--- src/rtl/clause_check_sequencer_pkg.sv ---
// Shared types and width helpers for the clause_check_sequencer block.
package clause_seq_pkg;

    typedef enum logic [2:0] {
        ST_IDLE   = 3'd0,
        ST_LOAD   = 3'd1,
        ST_FLUSH  = 3'd2,
        ST_SETTLE = 3'd3,
        ST_SAMPLE = 3'd4
    } seq_state_e;

    localparam int DEFAULT_SETTLE_CYCLES = 2;

    // One clause carries 2**index integer coefficients plus a constant term.
    function automatic int integer_width(input int var_index_bits, input int coeff_bits);
        return ((32'sd1 << var_index_bits) + 32'sd1) * coeff_bits;
    endfunction

    function automatic int boolean_width(input int var_index_bits, input int coeff_bits);
        return coeff_bits * (32'sd1 << var_index_bits);
    endfunction

endpackage

--- src/rtl/clause_check_sequencer_if.sv ---
// Bus bundle between the sequencer (master), the formula memory and the checker.
interface clause_seq_if
    import clause_seq_pkg::*;
#(
    parameter int N  = 4,
    parameter int CI = 2,
    parameter int IW = integer_width(1, 4),
    parameter int BW = boolean_width(1, 2)
) ();
    logic          in_start_load;
    logic          in_start_eval;
    logic [N-1:0]  in_clause_mask;
    logic [CI-1:0] out_mem_addr;
    logic          out_mem_rd_en;
    logic [IW-1:0] in_mem_coefficients_integer;
    logic [BW-1:0] in_mem_coefficients_boolean;
    logic [IW-1:0] out_clause_coefficients_integer;
    logic [BW-1:0] out_clause_coefficients_boolean;
    logic [CI-1:0] out_clause_index;
    logic          out_clause_write;
    logic [N-1:0]  out_checker_enable;
    logic          in_satisfied;
    logic          out_busy;
    logic          out_done;
    logic          out_formula_satisfied;
    logic          out_loaded;

    modport master (
        input  in_start_load, in_start_eval, in_clause_mask,
        input  in_mem_coefficients_integer, in_mem_coefficients_boolean, in_satisfied,
        output out_mem_addr, out_mem_rd_en,
        output out_clause_coefficients_integer, out_clause_coefficients_boolean,
        output out_clause_index, out_clause_write, out_checker_enable,
        output out_busy, out_done, out_formula_satisfied, out_loaded
    );

    modport slave (
        output in_start_load, in_start_eval, in_clause_mask,
        output in_mem_coefficients_integer, in_mem_coefficients_boolean, in_satisfied,
        input  out_mem_addr, out_mem_rd_en,
        input  out_clause_coefficients_integer, out_clause_coefficients_boolean,
        input  out_clause_index, out_clause_write, out_checker_enable,
        input  out_busy, out_done, out_formula_satisfied, out_loaded
    );
endinterface

--- src/rtl/clause_check_sequencer_next_index.sv ---
// Finds the lowest set mask bit at or above 'from'; found is low when none remain.
module clause_seq_next_index
    import clause_seq_pkg::*;
#(
    parameter int N  = 4,
    parameter int CI = 2
) (
    input  logic [N-1:0] mask,
    input  logic [CI:0]  from,
    output logic [CI:0]  idx,
    output logic         found
);
    localparam int AW = CI + 1;

    // Descending scan so the last hit written is the lowest qualifying index.
    always_comb begin
        idx   = {AW{1'b0}};
        found = 1'b0;
        for (int i = N - 1; i >= 0; i--) begin
            if (mask[i] && (AW'(i) >= from)) begin
                idx   = AW'(i);
                found = 1'b1;
            end else begin
                idx   = idx;
                found = found;
            end
        end
    end
endmodule

--- src/rtl/clause_check_sequencer.sv ---
// Loads clause coefficients into the checker, settles it and samples the result.
// Optional feature: SEQ_SKIP_MASKED_CLAUSES_EN loads only clauses enabled in the mask.
module clause_check_sequencer
    import clause_seq_pkg::*;
#(
    parameter int MAXIMUM_BIT_WIDTH_OF_INTEGER_COEFFICIENT     = 4,
    parameter int MAXIMUM_BIT_WIDTH_OF_BOOLEAN_COEFFICIENT     = 2,
    parameter int MAXIMUM_BIT_WIDTH_OF_INTEGER_VARIABLE_INDEX  = 1,
    parameter int MAXIMUM_BIT_WIDTH_OF_BOOLEAN_VARIABLE_INDEX  = 1,
    parameter int MAXIMUM_BIT_WIDTH_OF_CLAUSES_INDEX           = 2,
    parameter int SETTLE_CYCLES                                = DEFAULT_SETTLE_CYCLES
) (
    input  logic         in_clk,
    input  logic         in_reset,
    clause_seq_if.master bus
);
    localparam int CI  = MAXIMUM_BIT_WIDTH_OF_CLAUSES_INDEX;
    localparam int N   = 1 << CI;
    localparam int AW  = CI + 1;
    localparam int IW  = integer_width(MAXIMUM_BIT_WIDTH_OF_INTEGER_VARIABLE_INDEX,
                                       MAXIMUM_BIT_WIDTH_OF_INTEGER_COEFFICIENT);
    localparam int BW  = boolean_width(MAXIMUM_BIT_WIDTH_OF_BOOLEAN_VARIABLE_INDEX,
                                       MAXIMUM_BIT_WIDTH_OF_BOOLEAN_COEFFICIENT);
    localparam int SCW = $clog2(SETTLE_CYCLES + 1);
    localparam int SETTLE_LAST = SETTLE_CYCLES - 1;
`ifdef SEQ_SKIP_MASKED_CLAUSES_EN
    localparam bit SKIP_EN = 1'b1;
`else
    localparam bit SKIP_EN = 1'b0;
`endif

    seq_state_e     state_r, state_d;
    logic [N-1:0]   mask_r, mask_d;
    logic [AW-1:0]  addr_cnt_r, addr_cnt_d;
    logic [SCW-1:0] settle_cnt_r, settle_cnt_d;
    logic           loaded_r, loaded_d;
    logic [N-1:0]   search_mask_s;
    logic [AW-1:0]  search_from_s;
    logic [AW-1:0]  next_idx_s;
    logic           next_found_s;
    logic           start_ok_s;
    logic           rd_en_r;
    logic           write_r;
    logic [CI-1:0]  wr_idx_r;
    logic [N-1:0]   enable_r;
    logic           busy_r;
    logic           done_r;
    logic           sat_r;

    // busy_r also covers the done cycle, so a start there is dropped too.
    assign start_ok_s = ~busy_r;

    // In IDLE the search seeds the first address from the incoming mask.
    assign search_mask_s = SKIP_EN ? ((state_r == ST_IDLE) ? bus.in_clause_mask : mask_r)
                                   : {N{1'b1}};
    assign search_from_s = (state_r == ST_IDLE) ? {AW{1'b0}} : (addr_cnt_r + AW'(32'd1));

    clause_seq_next_index #(.N(N), .CI(CI)) u_next_index (
        .mask  (search_mask_s),
        .from  (search_from_s),
        .idx   (next_idx_s),
        .found (next_found_s)
    );

    // State register.
    always_ff @(posedge in_clk) begin
        if (in_reset) begin
            state_r <= ST_IDLE;
        end else begin
            state_r <= state_d;
        end
    end

    // Next-state and datapath-control decisions.
    always_comb begin
        state_d      = state_r;
        mask_d       = mask_r;
        addr_cnt_d   = addr_cnt_r;
        settle_cnt_d = settle_cnt_r;
        loaded_d     = loaded_r;
        case (state_r)
            ST_IDLE: begin
                if (start_ok_s && bus.in_start_load) begin
                    mask_d       = bus.in_clause_mask;
                    loaded_d     = 1'b0;
                    settle_cnt_d = {SCW{1'b0}};
                    if (next_found_s) begin
                        addr_cnt_d = next_idx_s;
                        state_d    = ST_LOAD;
                    end else begin
                        addr_cnt_d = {AW{1'b0}};
                        state_d    = ST_SETTLE;
                    end
                end else if (start_ok_s && bus.in_start_eval && loaded_r) begin
                    mask_d       = bus.in_clause_mask;
                    settle_cnt_d = {SCW{1'b0}};
                    state_d      = ST_SETTLE;
                end else begin
                    state_d = ST_IDLE;
                end
            end
            ST_LOAD: begin
                if (next_found_s) begin
                    addr_cnt_d = next_idx_s;
                end else begin
                    state_d = ST_FLUSH;
                end
            end
            ST_FLUSH: begin
                settle_cnt_d = {SCW{1'b0}};
                state_d      = ST_SETTLE;
                if (SKIP_EN) begin
                    loaded_d = (mask_r == {N{1'b1}});
                end else begin
                    loaded_d = 1'b1;
                end
            end
            ST_SETTLE: begin
                if (settle_cnt_r == SCW'(SETTLE_LAST)) begin
                    state_d = ST_SAMPLE;
                end else begin
                    settle_cnt_d = settle_cnt_r + SCW'(32'd1);
                end
            end
            ST_SAMPLE: begin
                state_d = ST_IDLE;
            end
            default: begin
                state_d = ST_IDLE;
            end
        endcase
    end

    // Datapath registers and registered outputs.
    always_ff @(posedge in_clk) begin
        if (in_reset) begin
            mask_r       <= {N{1'b0}};
            addr_cnt_r   <= {AW{1'b0}};
            settle_cnt_r <= {SCW{1'b0}};
            loaded_r     <= 1'b0;
            rd_en_r      <= 1'b0;
            write_r      <= 1'b0;
            wr_idx_r     <= {CI{1'b0}};
            enable_r     <= {N{1'b0}};
            busy_r       <= 1'b0;
            done_r       <= 1'b0;
            sat_r        <= 1'b0;
        end else begin
            mask_r       <= mask_d;
            addr_cnt_r   <= addr_cnt_d;
            settle_cnt_r <= settle_cnt_d;
            loaded_r     <= loaded_d;
            rd_en_r      <= (state_d == ST_LOAD);
            write_r      <= (state_r == ST_LOAD);
            wr_idx_r     <= (state_r == ST_LOAD) ? addr_cnt_r[CI-1:0] : wr_idx_r;
            enable_r     <= ((state_d == ST_SETTLE) || (state_d == ST_SAMPLE)) ? mask_d : {N{1'b0}};
            busy_r       <= (state_d != ST_IDLE) || (state_r == ST_SAMPLE);
            done_r       <= (state_r == ST_SAMPLE);
            sat_r        <= (state_r == ST_SAMPLE) ? bus.in_satisfied : sat_r;
        end
    end

    // Memory data is already registered by the RAM; gating keeps idle outputs at zero.
    assign bus.out_clause_coefficients_integer = write_r ? bus.in_mem_coefficients_integer : {IW{1'b0}};
    assign bus.out_clause_coefficients_boolean = write_r ? bus.in_mem_coefficients_boolean : {BW{1'b0}};
    assign bus.out_mem_addr          = addr_cnt_r[CI-1:0];
    assign bus.out_mem_rd_en         = rd_en_r;
    assign bus.out_clause_index      = wr_idx_r;
    assign bus.out_clause_write      = write_r;
    assign bus.out_checker_enable    = enable_r;
    assign bus.out_busy              = busy_r;
    assign bus.out_done              = done_r;
    assign bus.out_formula_satisfied = sat_r;
    assign bus.out_loaded            = loaded_r;
endmodule

--- src/flat_wrapper.sv ---
// flat-port wrapper written by rule: the top's interface ports become plain ports
module clause_check_sequencer_flat import clause_seq_pkg::*;
#(
    parameter int MAXIMUM_BIT_WIDTH_OF_INTEGER_COEFFICIENT     = 4,
    parameter int MAXIMUM_BIT_WIDTH_OF_BOOLEAN_COEFFICIENT     = 2,
    parameter int MAXIMUM_BIT_WIDTH_OF_INTEGER_VARIABLE_INDEX  = 1,
    parameter int MAXIMUM_BIT_WIDTH_OF_BOOLEAN_VARIABLE_INDEX  = 1,
    parameter int MAXIMUM_BIT_WIDTH_OF_CLAUSES_INDEX           = 2,
    parameter int SETTLE_CYCLES                                = DEFAULT_SETTLE_CYCLES
)
  (in_clk, in_reset, bus_in_start_load, bus_in_start_eval, bus_in_clause_mask, bus_in_mem_coefficients_integer, bus_in_mem_coefficients_boolean, bus_in_satisfied, bus_out_mem_addr, bus_out_mem_rd_en, bus_out_clause_coefficients_integer, bus_out_clause_coefficients_boolean, bus_out_clause_index, bus_out_clause_write, bus_out_checker_enable, bus_out_busy, bus_out_done, bus_out_formula_satisfied, bus_out_loaded);
  clause_seq_if bus_i ();
  input  logic in_clk;
  input  logic in_reset;
  input wire logic [$bits(bus_i.in_start_load)-1:0] bus_in_start_load;
  input wire logic [$bits(bus_i.in_start_eval)-1:0] bus_in_start_eval;
  input wire logic [$bits(bus_i.in_clause_mask)-1:0] bus_in_clause_mask;
  input wire logic [$bits(bus_i.in_mem_coefficients_integer)-1:0] bus_in_mem_coefficients_integer;
  input wire logic [$bits(bus_i.in_mem_coefficients_boolean)-1:0] bus_in_mem_coefficients_boolean;
  input wire logic [$bits(bus_i.in_satisfied)-1:0] bus_in_satisfied;
  output wire logic [$bits(bus_i.out_mem_addr)-1:0] bus_out_mem_addr;
  output wire logic [$bits(bus_i.out_mem_rd_en)-1:0] bus_out_mem_rd_en;
  output wire logic [$bits(bus_i.out_clause_coefficients_integer)-1:0] bus_out_clause_coefficients_integer;
  output wire logic [$bits(bus_i.out_clause_coefficients_boolean)-1:0] bus_out_clause_coefficients_boolean;
  output wire logic [$bits(bus_i.out_clause_index)-1:0] bus_out_clause_index;
  output wire logic [$bits(bus_i.out_clause_write)-1:0] bus_out_clause_write;
  output wire logic [$bits(bus_i.out_checker_enable)-1:0] bus_out_checker_enable;
  output wire logic [$bits(bus_i.out_busy)-1:0] bus_out_busy;
  output wire logic [$bits(bus_i.out_done)-1:0] bus_out_done;
  output wire logic [$bits(bus_i.out_formula_satisfied)-1:0] bus_out_formula_satisfied;
  output wire logic [$bits(bus_i.out_loaded)-1:0] bus_out_loaded;
  assign bus_i.in_start_load = bus_in_start_load;
  assign bus_i.in_start_eval = bus_in_start_eval;
  assign bus_i.in_clause_mask = bus_in_clause_mask;
  assign bus_i.in_mem_coefficients_integer = bus_in_mem_coefficients_integer;
  assign bus_i.in_mem_coefficients_boolean = bus_in_mem_coefficients_boolean;
  assign bus_i.in_satisfied = bus_in_satisfied;
  assign bus_out_mem_addr = bus_i.out_mem_addr;
  assign bus_out_mem_rd_en = bus_i.out_mem_rd_en;
  assign bus_out_clause_coefficients_integer = bus_i.out_clause_coefficients_integer;
  assign bus_out_clause_coefficients_boolean = bus_i.out_clause_coefficients_boolean;
  assign bus_out_clause_index = bus_i.out_clause_index;
  assign bus_out_clause_write = bus_i.out_clause_write;
  assign bus_out_checker_enable = bus_i.out_checker_enable;
  assign bus_out_busy = bus_i.out_busy;
  assign bus_out_done = bus_i.out_done;
  assign bus_out_formula_satisfied = bus_i.out_formula_satisfied;
  assign bus_out_loaded = bus_i.out_loaded;
  clause_check_sequencer #(.MAXIMUM_BIT_WIDTH_OF_INTEGER_COEFFICIENT(MAXIMUM_BIT_WIDTH_OF_INTEGER_COEFFICIENT), .MAXIMUM_BIT_WIDTH_OF_BOOLEAN_COEFFICIENT(MAXIMUM_BIT_WIDTH_OF_BOOLEAN_COEFFICIENT), .MAXIMUM_BIT_WIDTH_OF_INTEGER_VARIABLE_INDEX(MAXIMUM_BIT_WIDTH_OF_INTEGER_VARIABLE_INDEX), .MAXIMUM_BIT_WIDTH_OF_BOOLEAN_VARIABLE_INDEX(MAXIMUM_BIT_WIDTH_OF_BOOLEAN_VARIABLE_INDEX), .MAXIMUM_BIT_WIDTH_OF_CLAUSES_INDEX(MAXIMUM_BIT_WIDTH_OF_CLAUSES_INDEX), .SETTLE_CYCLES(SETTLE_CYCLES)) u_core (.in_clk(in_clk), .in_reset(in_reset), .bus(bus_i));
endmodule
--- config.mk ---
export PLATFORM = asap7
export DESIGN_NAME = clause_check_sequencer_flat
export DESIGN_NICKNAME = d
export VERILOG_FILES = /design/src/rtl/clause_check_sequencer_pkg.sv /design/src/rtl/clause_check_sequencer_if.sv /design/src/rtl/clause_check_sequencer_next_index.sv /design/src/rtl/clause_check_sequencer.sv /design/src/flat_wrapper.sv
export SDC_FILE = /design/constraint.sdc
export NUM_CORES = 1
export LEC_CHECK = 0
export BUFFER_PORTS_ARGS = -buffer_cell BUFx3_ASAP7_75t_R
export CORE_ASPECT_RATIO = 1.5
export CORE_MARGIN = 1
export CORE_UTILIZATION = 43
export CORNER = BC
export DETAILED_ROUTE_END_ITERATION = 8
export PLACE_DENSITY = 0.88
export SKIP_CTS_REPAIR_TIMING = 1
export SLEW_MARGIN = 0
export SYNTH_ARGS = -nofsm -noshare
export SYNTH_HDL_FRONTEND = slang
export SYNTH_SLANG_ARGS = --single-unit
--- constraint.sdc ---
# times in ps, capacitances in fF
create_clock -name in_clk -period 160 [get_ports in_clk]
set_input_delay 8 -clock in_clk [delete_from_list [all_inputs] [get_ports in_clk]]
set_output_delay 8 -clock in_clk [all_outputs]
set_load 2 [all_outputs]
### Word-level counts from Yosys, hierarchy flattened

Index checks and enable logic that the tools add are counted.

| storage, ports and cells | value |
|---|---|
| bits in registers | 24 |
| latch bits | 0 |
| bits in writable memories | 0 |
| bits in read-only memories | 0 |
| input bits | 25 |
| output and inout bits | 30 |
| logic and storage cells | 76 |
| memories | 0 |

| operators by class | value |
|---|---|
| add/sub/neg operators | 2 |
| $mul | 0 |
| divide/modulo/power cells | 0 |
| $lt $le $gt $ge | 4 |
| equality and inequality tests | 12 |
| shift operators | 0 |
| mux-type cells | 30 |
| bitwise operators | 2 |
| reduce and logical (&&, ||, !) cells | 14 |

Operator list:

| kind | count |
|---|---|
| 3-bit two-way mux | 10 |
| 4-bit two-way mux | 4 |
| 12-bit two-way mux | 1 |
| 2-bit two-way mux | 6 |
| 3-bit case mux with 4 select lines | 1 |
| 3-bit by 2-bit equality test with 1-bit output, second input constant | 3 |
| 3-bit by 1-bit equality test with 1-bit output, second input constant | 2 |
| 3-bit equality test, second input constant | 2 |
| 1-bit by 3-bit >= comparator with 1-bit output, first input constant | 2 |
| 2-bit by 3-bit >= comparator with 1-bit output, first input constant | 2 |
| 2-bit case mux with 3 select lines | 1 |
| 3-bit case mux with 2 select lines | 1 |
| 3-bit AND reduction | 2 |
| 3-bit nonzero test | 2 |
| 1-bit two-way mux | 5 |
| 2-bit != test, second input constant | 2 |
| 2-bit nonzero test | 2 |
| 3-bit by 1-bit adder with 3-bit output, second input constant | 1 |
| 1-bit logical AND | 3 |
| 3-bit logical NOT | 1 |
| 3-bit != test, second input constant | 1 |
| 2-bit by 1-bit adder with 2-bit output, second input constant | 1 |
| 2-bit by 1-bit equality test with 1-bit output, second input constant | 1 |
| 1-bit logical OR | 2 |
| 5 further kinds | 6 |

### Depth between registers and ports, before layout

Gate-level depths: netlist of the first run.

| depth | value |
|---|---|
| depth after elaboration | 14 |
| mapped depth | 5 |
| depth with buffers taken out | 5 |

### Cells and area by module

Synthesis of the first run repeated with hierarchy kept, for this count alone.

| second synthesis, totals | value |
|---|---|
| cell total of the unflattened synthesis | 165 |
| area, all modules | 19.596 um^2 |

By module, submodules not included:

| module | times used | cells each | area each (um^2) | sequential area each (um^2) |
|---|---|---|---|---|
| clause_check_sequencer | 1 | 148 | 18.094 | 6.998 |
| clause_seq_next_index | 1 | 17 | 1.502 | 0.000 |

### Least setup slack after synthesis of the first run

OpenSTA, ideal clock, no wires.

| path | value |
|---|---|
| kind | register to register |
| start point | register u_core.state_r[0] |
| end point | register u_core.enable_r[0], in the netlist u_core.bus.out_checker_enable[0] |
| setup time | 10.1 ps |
| arrival time | 172.0 ps |
| required time | 149.9 ps |
| slack | -22.1 ps |
| stages on the path, launching flop included | 6 |
| buffers on the path | 0 |
| clock period less this slack | 182.1 ps |
| path through | DFFHQNx1 OR2x2 OA211x2 AO21x2 OA211x2 OA211x2 |

| between the ends | value |
|---|---|
| cells in the longest elaborated chain, start to end | 14 |
| elaborated cells between the ends (all ways) | 24 |
| classes of those cells | order compare (4); eq/ne (5); mux (11); bitwise (1); reduce/logical (3) |

Ends and longest elaborated chain:

| element | line | source |
|---|---|---|
| from (decl) | clause_check_sequencer.sv:32 | `seq_state_e state_r, state_d;` |
| from (signal assigned) | clause_check_sequencer.sv:70 | `state_r <= state_d;` |
| 3-bit logical NOT | clause_check_sequencer.sv:56, clause_check_sequencer.sv:81 |  |
| 3-bit two-way mux | clause_check_sequencer.sv:56 | `assign search_from_s = (state_r == ST_IDLE) ? {AW{1'b0}} : (addr_cnt_r + AW'(32'd1));` |
| 2-bit by 3-bit >= comparator with 1-bit output | clause_check_sequencer_next_index.sv:20 | `if (mask[i] && (AW'(i) >= from)) begin` |
| 1-bit two-way mux (4 in series) | clause_check_sequencer_next_index.sv:20 |  |
| 2-bit two-way mux | clause_check_sequencer.sv:87 | `if (next_found_s) begin` |
| 3-bit two-way mux | clause_check_sequencer.sv:83 | `if (start_ok_s && bus.in_start_load) begin` |
| 3-bit case mux with 4 select lines | clause_check_sequencer.sv:81 | `case (state_r)` |
| 3-bit by 2-bit equality test with 1-bit output / 3-bit equality test (equally long branches) | clause_check_sequencer.sv:156 | `enable_r <= ((state_d == ST_SETTLE) \|\| (state_d == ST_SAMPLE)) ? mask_d : {N{1'b0}};` |
| 1-bit logical OR | clause_check_sequencer.sv:156 |  |
| 1-bit NOT (no line) | n/a |  |
| 2-bit OR reduction (no line) | n/a |  |
| to (signal assigned) | clause_check_sequencer.sv:144 | `enable_r <= {N{1'b0}};` |
| to (signal assigned) | clause_check_sequencer.sv:156 |  |
| to (decl) | clause_check_sequencer.sv:45 | `logic [N-1:0] enable_r;` |

Parallel ways exist; a longest one is shown, timed or not.
A chain may end at the register's enable or synchronous reset.

### Final worst setup path of the first run

| path | value |
|---|---|
| start point | register u_core.state_r[0] |
| end point | register u_core.enable_r[2], in the netlist u_core.bus.out_checker_enable[2] |

Same word-level chain as after synthesis.

==> run_summary.xml, run 1 <==
<?xml version="1.0" encoding="UTF-8"?>
<metrics>
  <group name="timing">
    <metric name="fin_worst_hold_slack" unit="ps">2.70</metric>
    <metric name="timing.final.setup_violations" unit="">8</metric>
    <metric name="timing.final.hold_violations" unit="">0</metric>
    <metric name="setup_slack" unit="ps">-11.4</metric>
    <metric name="grt_setup_unrepaired" unit="">true</metric>
    <metric name="max_freq" unit="MHz">5840</metric>
    <metric name="final.min_clock_period" unit="ps">171</metric>
    <metric name="final_max_tran_viols" unit="">0</metric>
    <metric name="fin_clk_skew" unit="ps">3.12</metric>
    <metric name="timing_worst_slew_pin_value" unit="ps">51.5</metric>
    <metric name="slew_headroom" unit="%">83.9</metric>
    <metric name="timing.setup.tns" unit="ps">-63.0</metric>
    <metric name="timing.final.crit_share" unit="%">107</metric>
  </group>
  <group name="logic_synthesis">
    <metric name="synth-seq-cells" unit="">23</metric>
    <metric name="mapped_area" unit="um2">15.7</metric>
    <metric name="synth_sequential_area_ratio" unit="%">42.7</metric>
    <metric name="synth_simple_gate_area_share" unit="%">31.8</metric>
    <metric name="synthesis.nets" unit="">152</metric>
    <metric name="top_post_synthesis_cells_by_area" unit="">DFFHQNx1_ASAP7_75t_R (43%), AND2x2_ASAP7_75t_R (10%), OA211x2_ASAP7_75t_R (7.4%), INVx1_ASAP7_75t_R (5.8%), AND3x1_ASAP7_75t_R (4.5%)</metric>
    <metric name="combinational_family_with_the_most_area_after_synthesis" unit="">simple AND/OR/NAND/NOR gates</metric>
    <metric name="synth-warning-count" unit="">1</metric>
    <metric name="synth_cell_type_count" unit="">22</metric>
    <metric name="synth_compound_gate_area_share" unit="%">18.3</metric>
    <metric name="synth-adder-area-share" unit="%">0</metric>
    <metric name="synth_largest_area_cell" unit="">DFFHQNx1_ASAP7_75t_R</metric>
    <metric name="synth_top_cell_area_share" unit="%">42.7</metric>
    <metric name="synthXorXnorAreaFrac" unit="%">0</metric>
    <metric name="synth_area_per_cell" unit="um2">0.124</metric>
    <metric name="netlist_instances" unit="">127</metric>
  </group>
  <group name="layout">
    <metric name="area_growth_syn_to_layout" unit="%">54.5</metric>
    <metric name="postLayoutCellArea" unit="um2">24.3</metric>
    <metric name="final_layout_size_suffix_gt1_share" unit="%">62.8</metric>
    <metric name="diodes" unit="">0</metric>
    <metric name="final_util" unit="%">68.5</metric>
    <metric name="stdcell_count" unit="">261</metric>
    <metric name="finish.net_count" unit="">233</metric>
  </group>
  <group name="global_routing">
    <metric name="grt_overflow" unit="">0</metric>
    <metric name="globalRoutem4Util" unit="%">1.32</metric>
    <metric name="grt.m2_usage" unit="%">11.6</metric>
    <metric name="grt_resource_usage_total" unit="%">6.35</metric>
    <metric name="grt_pass1_wl" unit="um">543</metric>
    <metric name="gr-max-usage-layer" unit="">M3</metric>
    <metric name="grt_start_max_net_pins" unit="">18</metric>
    <metric name="via_count_of_the_first_global_routing_pass" unit="">1348</metric>
    <metric name="groute.layer.m3.usage" unit="%">14.1</metric>
  </group>
  <group name="worst_setup_path">
    <metric name="reg2reg_setup_slack" unit="ps">-11</metric>
    <metric name="worst_r2r_path_depth" unit="">5</metric>
    <metric name="crit_path_start" unit="">u_core.state_r[0]</metric>
    <metric name="critical_path.endpoint" unit="">u_core.bus.out_checker_enable[2]</metric>
    <metric name="setup.worst_path.start_class" unit="">flop</metric>
    <metric name="critical_path.max_fanout" unit="">4</metric>
    <metric name="crit_end_category" unit="">flop</metric>
    <metric name="timing.rr.end" unit="">u_core.bus.out_checker_enable[2]</metric>
    <metric name="setup.worst_path.class" unit="">flop to flop</metric>
    <metric name="worst-endpoint-arrival" unit="ps">209</metric>
    <metric name="cp.required" unit="ps">197</metric>
    <metric name="reg2reg_from" unit="">u_core.state_r[0]</metric>
  </group>
  <group name="drt">
    <metric name="route.detailed.vias_per_inst" unit="">5.39</metric>
    <metric name="ant_nets" unit="">0</metric>
    <metric name="initial_drt_pass_iterations" unit="">2</metric>
    <metric name="wl" unit="um">352</metric>
    <metric name="drt_drc_violations_left" unit="">0</metric>
    <metric name="drt_iter0_drc" unit="">22</metric>
    <metric name="routedWlPerCell" unit="um">1.35</metric>
    <metric name="vias" unit="">1408</metric>
  </group>
  <group name="pwr">
    <metric name="pwr-share-comb" unit="%">29.8</metric>
    <metric name="power.ir.vdd_worst" unit="mV">7.65</metric>
    <metric name="cellPowerDensity" unit="nW/um2">19700</metric>
    <metric name="switching_portion_of_total_power" unit="%">27.2</metric>
    <metric name="power_switching" unit="uW">130</metric>
    <metric name="intPower" unit="uW">349</metric>
    <metric name="share_clk_of_total_power" unit="%">20.2</metric>
    <metric name="leakage" unit="nW">17.4</metric>
    <metric name="power.share.sequential" unit="%">50.0</metric>
    <metric name="power.total" unit="uW">479</metric>
  </group>
  <group name="clock_network">
    <metric name="cts_root_buf" unit="">BUFx2_ASAP7_75t_R</metric>
    <metric name="cts_tree" unit="">done</metric>
    <metric name="tritoncts_num_sinks" unit="">23</metric>
    <metric name="clk_pin_slew_worst_paths" unit="ps">28</metric>
    <metric name="number_of_buffers_created_by_cts" unit="">3</metric>
    <metric name="ctsHtreeMaxLevel" unit="">1</metric>
    <metric name="bufs_on_longest_clock_path" unit="">2</metric>
    <metric name="clk_latency" unit="ps">35</metric>
  </group>
  <group name="run_status">
    <metric name="failed_checks" unit="">negative setup slack</metric>
    <metric name="status" unit="">complete, but fails checks</metric>
  </group>
  <group name="floorplanning">
    <metric name="coreArea" unit="um2">35.4</metric>
    <metric name="fp-row-count" unit="">27</metric>
    <metric name="floorplan.initialDensity" unit="%">44.4</metric>
    <metric name="ioPinCount" unit="">55</metric>
    <metric name="die_area" unit="um2">65.2</metric>
    <metric name="overall_die_height" unit="um">9.40</metric>
    <metric name="fp.dieW" unit="um">6.94</metric>
  </group>
  <group name="placed_design">
    <metric name="dpl-instance-area" unit="um2">23.3</metric>
    <metric name="dp_slack" unit="ps">-16.8</metric>
    <metric name="hpwlAfterDp" unit="um">304</metric>
    <metric name="finalWeightedCongestion" unit="">0.532</metric>
    <metric name="placement.io_buffers" unit="">54</metric>
    <metric name="numPlacedInstances" unit="">249</metric>
  </group>
  <group name="hold_path">
    <metric name="holdCritPathClass" unit="">primary input to flop</metric>
  </group>
  <group name="job">
    <metric name="number_of_max_capacitance_violations_reported" unit="">0</metric>
  </group>
</metrics>
## worst min-delay path by stage
stage               slack (ps)                          endpoint             start  cells past startpoint
floorplan                   19  u_core.bus.out_formula_satisfied  bus_in_satisfied                      1
global placement            23               u_core.bus.out_busy          in_reset                      2
detailed placement          24               u_core.bus.out_busy          in_reset                      2
CTS                        -16               u_core.bus.out_busy          in_reset                      2
global route                 2  u_core.bus.out_formula_satisfied  bus_in_satisfied                      3
finish                       3  u_core.bus.out_formula_satisfied  bus_in_satisfied                      3
## kinds of logic (layout without fill, tap and decap cells)
family | after synthesis | in the layout
simple gates | 56 | 56
compound gates | 24 | 24
buf+inv | 24 | 104
flops | 23 | 23
## cells in the mapped netlist
library cell,n
DFFHQNx1_ASAP7_75t_R,23
INVx1_ASAP7_75t_R,21
AND2x2_ASAP7_75t_R,18
OA211x2_ASAP7_75t_R,10
AND3x1_ASAP7_75t_R,8
NOR2x1_ASAP7_75t_R,8
NAND2x1_ASAP7_75t_R,7
OR2x2_ASAP7_75t_R,7
OA21x2_ASAP7_75t_R,6
BUFx2_ASAP7_75t_R,3
OR4x1_ASAP7_75t_R,3
AND4x1_ASAP7_75t_R,2
OR3x1_ASAP7_75t_R,2
AND4x2_ASAP7_75t_R,1
AO21x1_ASAP7_75t_R,1
AO21x2_ASAP7_75t_R,1
AO221x1_ASAP7_75t_R,1
AOI211x1_ASAP7_75t_R,1
AOI21x1_ASAP7_75t_R,1
AOI221x1_ASAP7_75t_R,1
OAI21x1_ASAP7_75t_R,1
OAI22x1_ASAP7_75t_R,1
## state kept, by name, indices dropped and copies added (netlist names), 2 cells and up
name / flops
u_core.addr_cnt_r: 2
u_core.bus.out_checker_enable: 4
u_core.bus.out_clause_index: 2
u_core.mask_r: 4
u_core.settle_cnt_r: 2
u_core.state_r: 3
## worst max-delay path: stages (launching register included)
cell	delay, ps
DFFHQNx2_ASAP7_75t_R	50
OR2x2_ASAP7_75t_R	20
OA211x2_ASAP7_75t_R	25
AO221x1_ASAP7_75t_R	25
OA211x2_ASAP7_75t_R	30
OA211x2_ASAP7_75t_R	23
## layout make-up
class,instances,area [um2]
fillers,180,11.2
inverters,21,0.933
flip-flops and latches,23,6.72
clock buffers,4,0.292
multi-input cells,80,7.90
well taps,54,1.57
repair buffers,79,6.85
## placed cells by master (no fill, tap or decap)
cell type	synthesis	layout
AOI221x1_ASAP7_75t_R	1	1
AO21x1_ASAP7_75t_R	1	1
OAI21x1_ASAP7_75t_R	1	1
OR2x2_ASAP7_75t_R	7	7
NAND2x1_ASAP7_75t_R	7	7
AND3x2_ASAP7_75t_R	0	2
OAI22x1_ASAP7_75t_R	1	1
OA21x2_ASAP7_75t_R	6	6
OR4x1_ASAP7_75t_R	3	3
BUFx3_ASAP7_75t_R	0	70
AO21x2_ASAP7_75t_R	1	1
OA211x2_ASAP7_75t_R	10	10
NOR2x1_ASAP7_75t_R	8	8
AND3x1_ASAP7_75t_R	8	6
AOI21x1_ASAP7_75t_R	1	1
AO221x1_ASAP7_75t_R	1	1
INVx2_ASAP7_75t_R	0	1
BUFx6f_ASAP7_75t_R	0	1
DFFHQNx2_ASAP7_75t_R	0	1
BUFx2_ASAP7_75t_R	3	12
AND4x1_ASAP7_75t_R	2	2
INVx1_ASAP7_75t_R	21	20
AOI211x1_ASAP7_75t_R	1	1
AND2x2_ASAP7_75t_R	18	18
OR3x1_ASAP7_75t_R	2	2
DFFHQNx1_ASAP7_75t_R	23	22
AND4x2_ASAP7_75t_R	1	1
## power groups by stage
stage	logic (mW)	registers, mW	clock network, mW
3_3_place_gp	0.135	0.248	0
6_report	0.142	0.240	0.0969
2_1_floorplan	0.0763	0.249	0
4_1_cts	0.137	0.239	0.0971
3_5_place_dp	0.137	0.248	0
5_1_grt	0.148	0.240	0.102
## routing by layer
metal	up-vias	wire, um
M3	96	182
M5	0	26
M7	-	0
M6	0	0
M1	578	-
M4	37	21
M2	697	122
(Power assumes the default switching activity.)
==> run 2: changes to the inputs <==
--- a/config.mk
+++ b/config.mk
@@ -7,11 +7,12 @@
 export LEC_CHECK = 0
 export BUFFER_PORTS_ARGS = -buffer_cell BUFx3_ASAP7_75t_R
 export CORE_ASPECT_RATIO = 1.5
-export CORE_MARGIN = 1
+export CORE_MARGIN = 1.5
 export CORE_UTILIZATION = 43
 export CORNER = BC
 export DETAILED_ROUTE_END_ITERATION = 8
 export PLACE_DENSITY = 0.88
+export SETUP_SLACK_MARGIN = 50.0
 export SKIP_CTS_REPAIR_TIMING = 1
 export SLEW_MARGIN = 0
 export SYNTH_ARGS = -nofsm -noshare
==> run 2 against run 1 <==
The flow still finishes with violations (negative setup slack). Non-clock buffer count increased by 3. Global-route usage shrank 0.74 points. Maximum frequency is 0.51% lower. Clock-buffer cell count is the same. Total power rose by 9.8%. Final cell count is 0.77% higher. Die area up 27%. Largest power group unchanged. Critical path depth is the same. Clock skew up 0.85 ps. Via count grew 1.7%. Clock power is 38% higher. Highest routed layer unchanged. Critical endpoint is now u_core.bus.out_checker_enable[0].
==> run_summary.xml, run 2 (synthesis results as in run 1) <==
<?xml version="1.0" encoding="UTF-8"?>
<metrics>
  <group name="run_status">
    <metric name="status" unit="">complete, but fails checks</metric>
    <metric name="failed_checks" unit="">negative setup slack</metric>
  </group>
  <group name="clock_network">
    <metric name="ctsHtreeMaxLevel" unit="">1</metric>
    <metric name="tritoncts_num_sinks" unit="">23</metric>
    <metric name="bufs_on_longest_clock_path" unit="">2</metric>
    <metric name="clk_pin_slew_worst_paths" unit="ps">30</metric>
    <metric name="cts_root_buf" unit="">BUFx2_ASAP7_75t_R</metric>
    <metric name="number_of_buffers_created_by_cts" unit="">3</metric>
    <metric name="cts_tree" unit="">done</metric>
    <metric name="clk_latency" unit="ps">37</metric>
  </group>
  <group name="layout">
    <metric name="final_util" unit="%">74.7</metric>
    <metric name="final_layout_size_suffix_gt1_share" unit="%">65.4</metric>
    <metric name="fill_cells" unit="">163</metric>
    <metric name="mostFrequentLayoutCells" unit="">BUFx3_ASAP7_75t_R (63), DFFHQNx1_ASAP7_75t_R (21), INVx1_ASAP7_75t_R (17)</metric>
    <metric name="area_growth_syn_to_layout" unit="%">64.0</metric>
    <metric name="finish.net_count" unit="">237</metric>
    <metric name="most_common_cell_after_layout_fill_and_taps_aside" unit="">BUFx3_ASAP7_75t_R</metric>
    <metric name="diodes" unit="">0</metric>
    <metric name="stdcell_count" unit="">263</metric>
  </group>
  <group name="timing">
    <metric name="final_max_tran_viols" unit="">0</metric>
    <metric name="max_freq" unit="MHz">5810</metric>
    <metric name="fin_worst_hold_slack" unit="ps">6.65</metric>
    <metric name="timing.final.hold_violations" unit="">0</metric>
    <metric name="grt_setup_unrepaired" unit="">true</metric>
    <metric name="final.min_clock_period" unit="ps">172</metric>
    <metric name="slew_headroom" unit="%">83.9</metric>
    <metric name="timing.setup.tns" unit="ps">-68.6</metric>
    <metric name="timing_worst_slew_pin_value" unit="ps">51.6</metric>
    <metric name="fin_clk_skew" unit="ps">3.96</metric>
    <metric name="timing.final.crit_share" unit="%">108</metric>
    <metric name="timing.final.setup_violations" unit="">7</metric>
    <metric name="setup_slack" unit="ps">-12.2</metric>
  </group>
  <group name="floorplanning">
    <metric name="fp-row-count" unit="">26</metric>
    <metric name="floorplan.initialDensity" unit="%">45.6</metric>
    <metric name="overall_die_height" unit="um">10.4</metric>
    <metric name="ioPinCount" unit="">55</metric>
    <metric name="die_area" unit="um2">82.6</metric>
    <metric name="fp.dieW" unit="um">7.94</metric>
    <metric name="coreArea" unit="um2">34.5</metric>
  </group>
  <group name="worst_setup_path">
    <metric name="crit_path_start" unit="">u_core.state_r[0]</metric>
    <metric name="worst-endpoint-arrival" unit="ps">211</metric>
    <metric name="timing.rr.end" unit="">u_core.bus.out_checker_enable[0]</metric>
    <metric name="worst_r2r_path_depth" unit="">5</metric>
    <metric name="reg2reg_from" unit="">u_core.state_r[0]</metric>
    <metric name="setup.worst_path.class" unit="">flop to flop</metric>
    <metric name="setup.worst_path.start_class" unit="">flop</metric>
    <metric name="crit_end_category" unit="">flop</metric>
    <metric name="cp.required" unit="ps">198</metric>
    <metric name="critical_path.max_fanout" unit="">4</metric>
    <metric name="reg2reg_setup_slack" unit="ps">-12</metric>
  </group>
  <group name="drt">
    <metric name="drt_iter0_drc" unit="">31</metric>
    <metric name="m3_length" unit="um">196</metric>
    <metric name="vias" unit="">1432</metric>
    <metric name="drt_drc_violations_left" unit="">0</metric>
    <metric name="route.m4.wl" unit="um">47</metric>
    <metric name="wirelength_m2" unit="um">158</metric>
    <metric name="initial_drt_pass_iterations" unit="">2</metric>
    <metric name="ant_nets" unit="">0</metric>
    <metric name="route.detailed.vias_per_inst" unit="">5.44</metric>
    <metric name="highest_layer" unit="">M5</metric>
    <metric name="wl" unit="um">418</metric>
    <metric name="routedWlPerCell" unit="um">1.59</metric>
  </group>
  <group name="global_routing">
    <metric name="grt_start_max_net_pins" unit="">18</metric>
    <metric name="grt_pass1_wl" unit="um">593</metric>
    <metric name="grt_resource_usage_total" unit="%">5.61</metric>
    <metric name="via_count_of_the_first_global_routing_pass" unit="">1265</metric>
    <metric name="grt_overflow" unit="">0</metric>
  </group>
  <group name="hold_path">
    <metric name="whs_endpoint" unit="">u_core.mask_r[0]</metric>
    <metric name="holdCritStartpoint" unit="">bus_in_clause_mask[0]</metric>
    <metric name="holdCritPathClass" unit="">primary input to flop</metric>
    <metric name="hold_path_depth" unit="">4</metric>
  </group>
  <group name="placed_design">
    <metric name="numPlacedInstances" unit="">247</metric>
    <metric name="dp_slack" unit="ps">-15.2</metric>
    <metric name="hpwlAfterDp" unit="um">321</metric>
    <metric name="finalWeightedCongestion" unit="">0.515</metric>
    <metric name="placement.io_buffers" unit="">54</metric>
  </group>
  <group name="pwr">
    <metric name="leakage" unit="nW">19.7</metric>
    <metric name="cellPowerDensity" unit="nW/um2">20400</metric>
    <metric name="power.ir.vdd_worst" unit="mV">8.15</metric>
  </group>
  <group name="job">
    <metric name="number_of_max_capacitance_violations_reported" unit="">0</metric>
  </group>
</metrics>
## run 2: how the worst max path moves through the flow
stage	to	cells past startpoint
final	u_core.bus.out_checker_enable[0]	5
after global routing	u_core.bus.out_checker_enable[0]	5
after CTS	u_core.bus.out_checker_enable[0]	4
after detailed placement	u_core.bus.out_checker_enable[3]	4
after global placement	u_core.bus.out_checker_enable[1]	4
after floorplan	u_core.bus.out_checker_enable[0]	5
## run 2: critical path, cell delays in order (launching register included)
cell                  delay [ps]
DFFHQNx2_ASAP7_75t_R          48
OR2x2_ASAP7_75t_R             20
OA211x2_ASAP7_75t_R           26
AO221x1_ASAP7_75t_R           25
OA211x2_ASAP7_75t_R           30
OA211x2_ASAP7_75t_R           23
## run 2: cell type report
type                            count  area, um2  area share [%]
Sequential cell                    23       6.74            26.1
Inverter                           21       1.01            3.90
Clock buffer                        4      0.452            1.75
Timing Repair inverter              1     0.0583           0.226
Timing Repair Buffer               82       7.70            29.9
Multi-Input combinational cell     80       8.31            32.2
Tap cell                           52       1.52            5.88
## run 2: layer usage
metal / global-route usage, % / up-vias
M7: 0 / -
M6: 0 / 0
M5: 2.06 / 0
M4: 2.23 / 18
M3: 11.2 / 95
M2: 11.7 / 733
M1: - / 586
## run 2: through the flow
step | total power, mW | cell area, um2
2_1_floorplan | 0.326 | 15.7
3_3_place_gp | 0.380 | 23.3
3_5_place_dp | 0.381 | 23.3
4_1_cts | 0.508 | 23.7
5_1_grt | 0.538 | 25.8
6_report | 0.526 | 25.8
## run 2: where the power goes
| part | internal, mW | switching, mW |
|---|---|---|
| combinational | 0.0867 | 0.0645 |
| sequential | 0.233 | 0.00668 |
| clock | 0.0679 | 0.0666 |
| total | 0.388 | 0.138 |
==> run 3: changes to the inputs <==
--- a/config.mk
+++ b/config.mk
@@ -6,7 +6,6 @@
 export NUM_CORES = 1
 export LEC_CHECK = 0
 export BUFFER_PORTS_ARGS = -buffer_cell BUFx3_ASAP7_75t_R
-export CORE_ASPECT_RATIO = 1.5
 export CORE_MARGIN = 1.5
 export CORE_UTILIZATION = 43
 export CORNER = BC
==> run 3 against run 2 <==
Sequential power is essentially flat. Critical endpoint unchanged. Critical path type unchanged. Largest cell class unchanged. Global-route usage grew 0.076 points. The flow still finishes with violations (negative setup slack). Flip-flop and latch count did not move.
==> run_summary.xml, run 3 (synthesis results as in run 1) <==
<?xml version="1.0" encoding="UTF-8"?>
<metrics>
  <group name="pwr">
    <metric name="cellPowerDensity" unit="nW/um2">20600</metric>
    <metric name="leakage" unit="nW">21.0</metric>
    <metric name="power.ir.vdd_worst" unit="mV">5.62</metric>
  </group>
  <group name="layout">
    <metric name="finish.net_count" unit="">242</metric>
    <metric name="final_util" unit="%">78.1</metric>
    <metric name="area_growth_syn_to_layout" unit="%">68.9</metric>
    <metric name="postLayoutCellArea" unit="um2">26.6</metric>
    <metric name="stdcell_count" unit="">258</metric>
    <metric name="diodes" unit="">0</metric>
    <metric name="mostFrequentLayoutCells" unit="">BUFx3_ASAP7_75t_R (64), DFFHQNx1_ASAP7_75t_R (22), INVx1_ASAP7_75t_R (16)</metric>
    <metric name="final_layout_size_suffix_gt1_share" unit="%">68.1</metric>
    <metric name="most_common_cell_after_layout_fill_and_taps_aside" unit="">BUFx3_ASAP7_75t_R</metric>
  </group>
  <group name="drt">
    <metric name="drt_drc_violations_left" unit="">0</metric>
    <metric name="wl" unit="um">435</metric>
    <metric name="ant_nets" unit="">0</metric>
    <metric name="vias" unit="">1455</metric>
    <metric name="route.detailed.vias_per_inst" unit="">5.64</metric>
    <metric name="initial_drt_pass_iterations" unit="">2</metric>
    <metric name="routedWlPerCell" unit="um">1.69</metric>
    <metric name="drt_iter0_drc" unit="">30</metric>
  </group>
  <group name="global_routing">
    <metric name="grt_overflow" unit="">0</metric>
    <metric name="grt_start_max_net_pins" unit="">18</metric>
    <metric name="via_count_of_the_first_global_routing_pass" unit="">1318</metric>
    <metric name="grt_pass1_wl" unit="um">587</metric>
    <metric name="grt_resource_usage_total" unit="%">5.69</metric>
  </group>
  <group name="placed_design">
    <metric name="placement.io_buffers" unit="">54</metric>
    <metric name="finalWeightedCongestion" unit="">0.515</metric>
    <metric name="dp_slack" unit="ps">-16.3</metric>
    <metric name="numPlacedInstances" unit="">234</metric>
    <metric name="dpl-instance-area" unit="um2">22.7</metric>
    <metric name="hpwlAfterDp" unit="um">327</metric>
  </group>
  <group name="floorplanning">
    <metric name="die_area" unit="um2">81.8</metric>
    <metric name="fp.dieW" unit="um">9.05</metric>
    <metric name="ioPinCount" unit="">55</metric>
    <metric name="fp-row-count" unit="">21</metric>
    <metric name="coreArea" unit="um2">34.0</metric>
    <metric name="floorplan.initialDensity" unit="%">46.2</metric>
    <metric name="overall_die_height" unit="um">9.05</metric>
  </group>
  <group name="timing">
    <metric name="timing.final.crit_share" unit="%">107</metric>
    <metric name="timing_worst_slew_pin_value" unit="ps">32.5</metric>
    <metric name="timing.final.setup_violations" unit="">10</metric>
    <metric name="final_max_tran_viols" unit="">0</metric>
    <metric name="timing.final.hold_violations" unit="">0</metric>
    <metric name="slew_headroom" unit="%">89.9</metric>
    <metric name="final.min_clock_period" unit="ps">172</metric>
    <metric name="fin_clk_skew" unit="ps">3.67</metric>
    <metric name="grt_setup_unrepaired" unit="">true</metric>
    <metric name="setup_slack" unit="ps">-12.0</metric>
    <metric name="max_freq" unit="MHz">5810</metric>
    <metric name="fin_worst_hold_slack" unit="ps">7.19</metric>
  </group>
  <group name="hold_path">
    <metric name="hold_path_depth" unit="">4</metric>
    <metric name="holdCritPathClass" unit="">primary input to flop</metric>
  </group>
  <group name="clock_network">
    <metric name="cts_tree" unit="">done</metric>
    <metric name="ctsHtreeMaxLevel" unit="">1</metric>
    <metric name="bufs_on_longest_clock_path" unit="">2</metric>
    <metric name="tritoncts_num_sinks" unit="">23</metric>
    <metric name="cts_root_buf" unit="">BUFx2_ASAP7_75t_R</metric>
    <metric name="number_of_buffers_created_by_cts" unit="">3</metric>
    <metric name="clk_latency" unit="ps">36</metric>
    <metric name="clk_pin_slew_worst_paths" unit="ps">30</metric>
  </group>
  <group name="worst_setup_path">
    <metric name="setup.worst_path.start_class" unit="">flop</metric>
    <metric name="worst-endpoint-arrival" unit="ps">209</metric>
    <metric name="critical_path.max_fanout" unit="">4</metric>
    <metric name="cp.required" unit="ps">197</metric>
    <metric name="crit_end_category" unit="">flop</metric>
    <metric name="worst_r2r_path_depth" unit="">5</metric>
    <metric name="setup.worst_path.class" unit="">flop to flop</metric>
  </group>
  <group name="run_status">
    <metric name="status" unit="">complete, but fails checks</metric>
    <metric name="failed_checks" unit="">negative setup slack</metric>
  </group>
  <group name="job">
    <metric name="number_of_max_capacitance_violations_reported" unit="">0</metric>
  </group>
</metrics>
## run 3: final cells by class
cell class / instances / area, um2
clock buffer: 4 / 0.452
fill: 140 / 7.44
inverter: 21 / 1.02
multi-input combinational: 80 / 8.78
sequential: 23 / 6.72
tap: 42 / 1.22
timing repair buffer: 87 / 8.30
timing repair inverter: 1 / 0.0583
## run 3: report_power, final
part           total, mW  switching (mW)  internal [mW]
Combinational      0.172          0.0714          0.101
Sequential         0.241         0.00727          0.233
Clock              0.135          0.0668         0.0679
## run 3: per-stage QoR
stage | setup TNS [ps] | power (mW)
after floorplan | -87.3 | 0.326
after global placement | -59.8 | 0.379
after detailed placement | -79.8 | 0.380
after CTS | -65.4 | 0.507
after global routing | -112 | 0.560
final | -57.6 | 0.548
## run 3: worst max-delay path, stage by stage, from the launching register on
cell	delay, ps
DFFHQNx2_ASAP7_75t_R	50
OR2x2_ASAP7_75t_R	20
OA211x2_ASAP7_75t_R	25
AO221x1_ASAP7_75t_R	24
OA211x2_ASAP7_75t_R	30
OA211x2_ASAP7_75t_R	23
## run 3: per-layer routing
metal  up-vias  wire length (um)  track usage, %
M2         743               163            11.5
M1         596                 -               -
M3          93               205            11.5
M7           -                 0               0
M6           0                 0               0
M4          23                45            2.48
M5           0                21            2.41
## run 3: final timing paths
check                              from                          endpoint  slack (ps)
setup reg to reg      u_core.state_r[0]  u_core.bus.out_checker_enable[0]         -12
hold reg to reg        u_core.mask_r[0]                  u_core.mask_r[0]          44
hold / removal    bus_in_clause_mask[3]                  u_core.mask_r[3]           7
setup / recovery      u_core.state_r[0]  u_core.bus.out_checker_enable[0]         -12
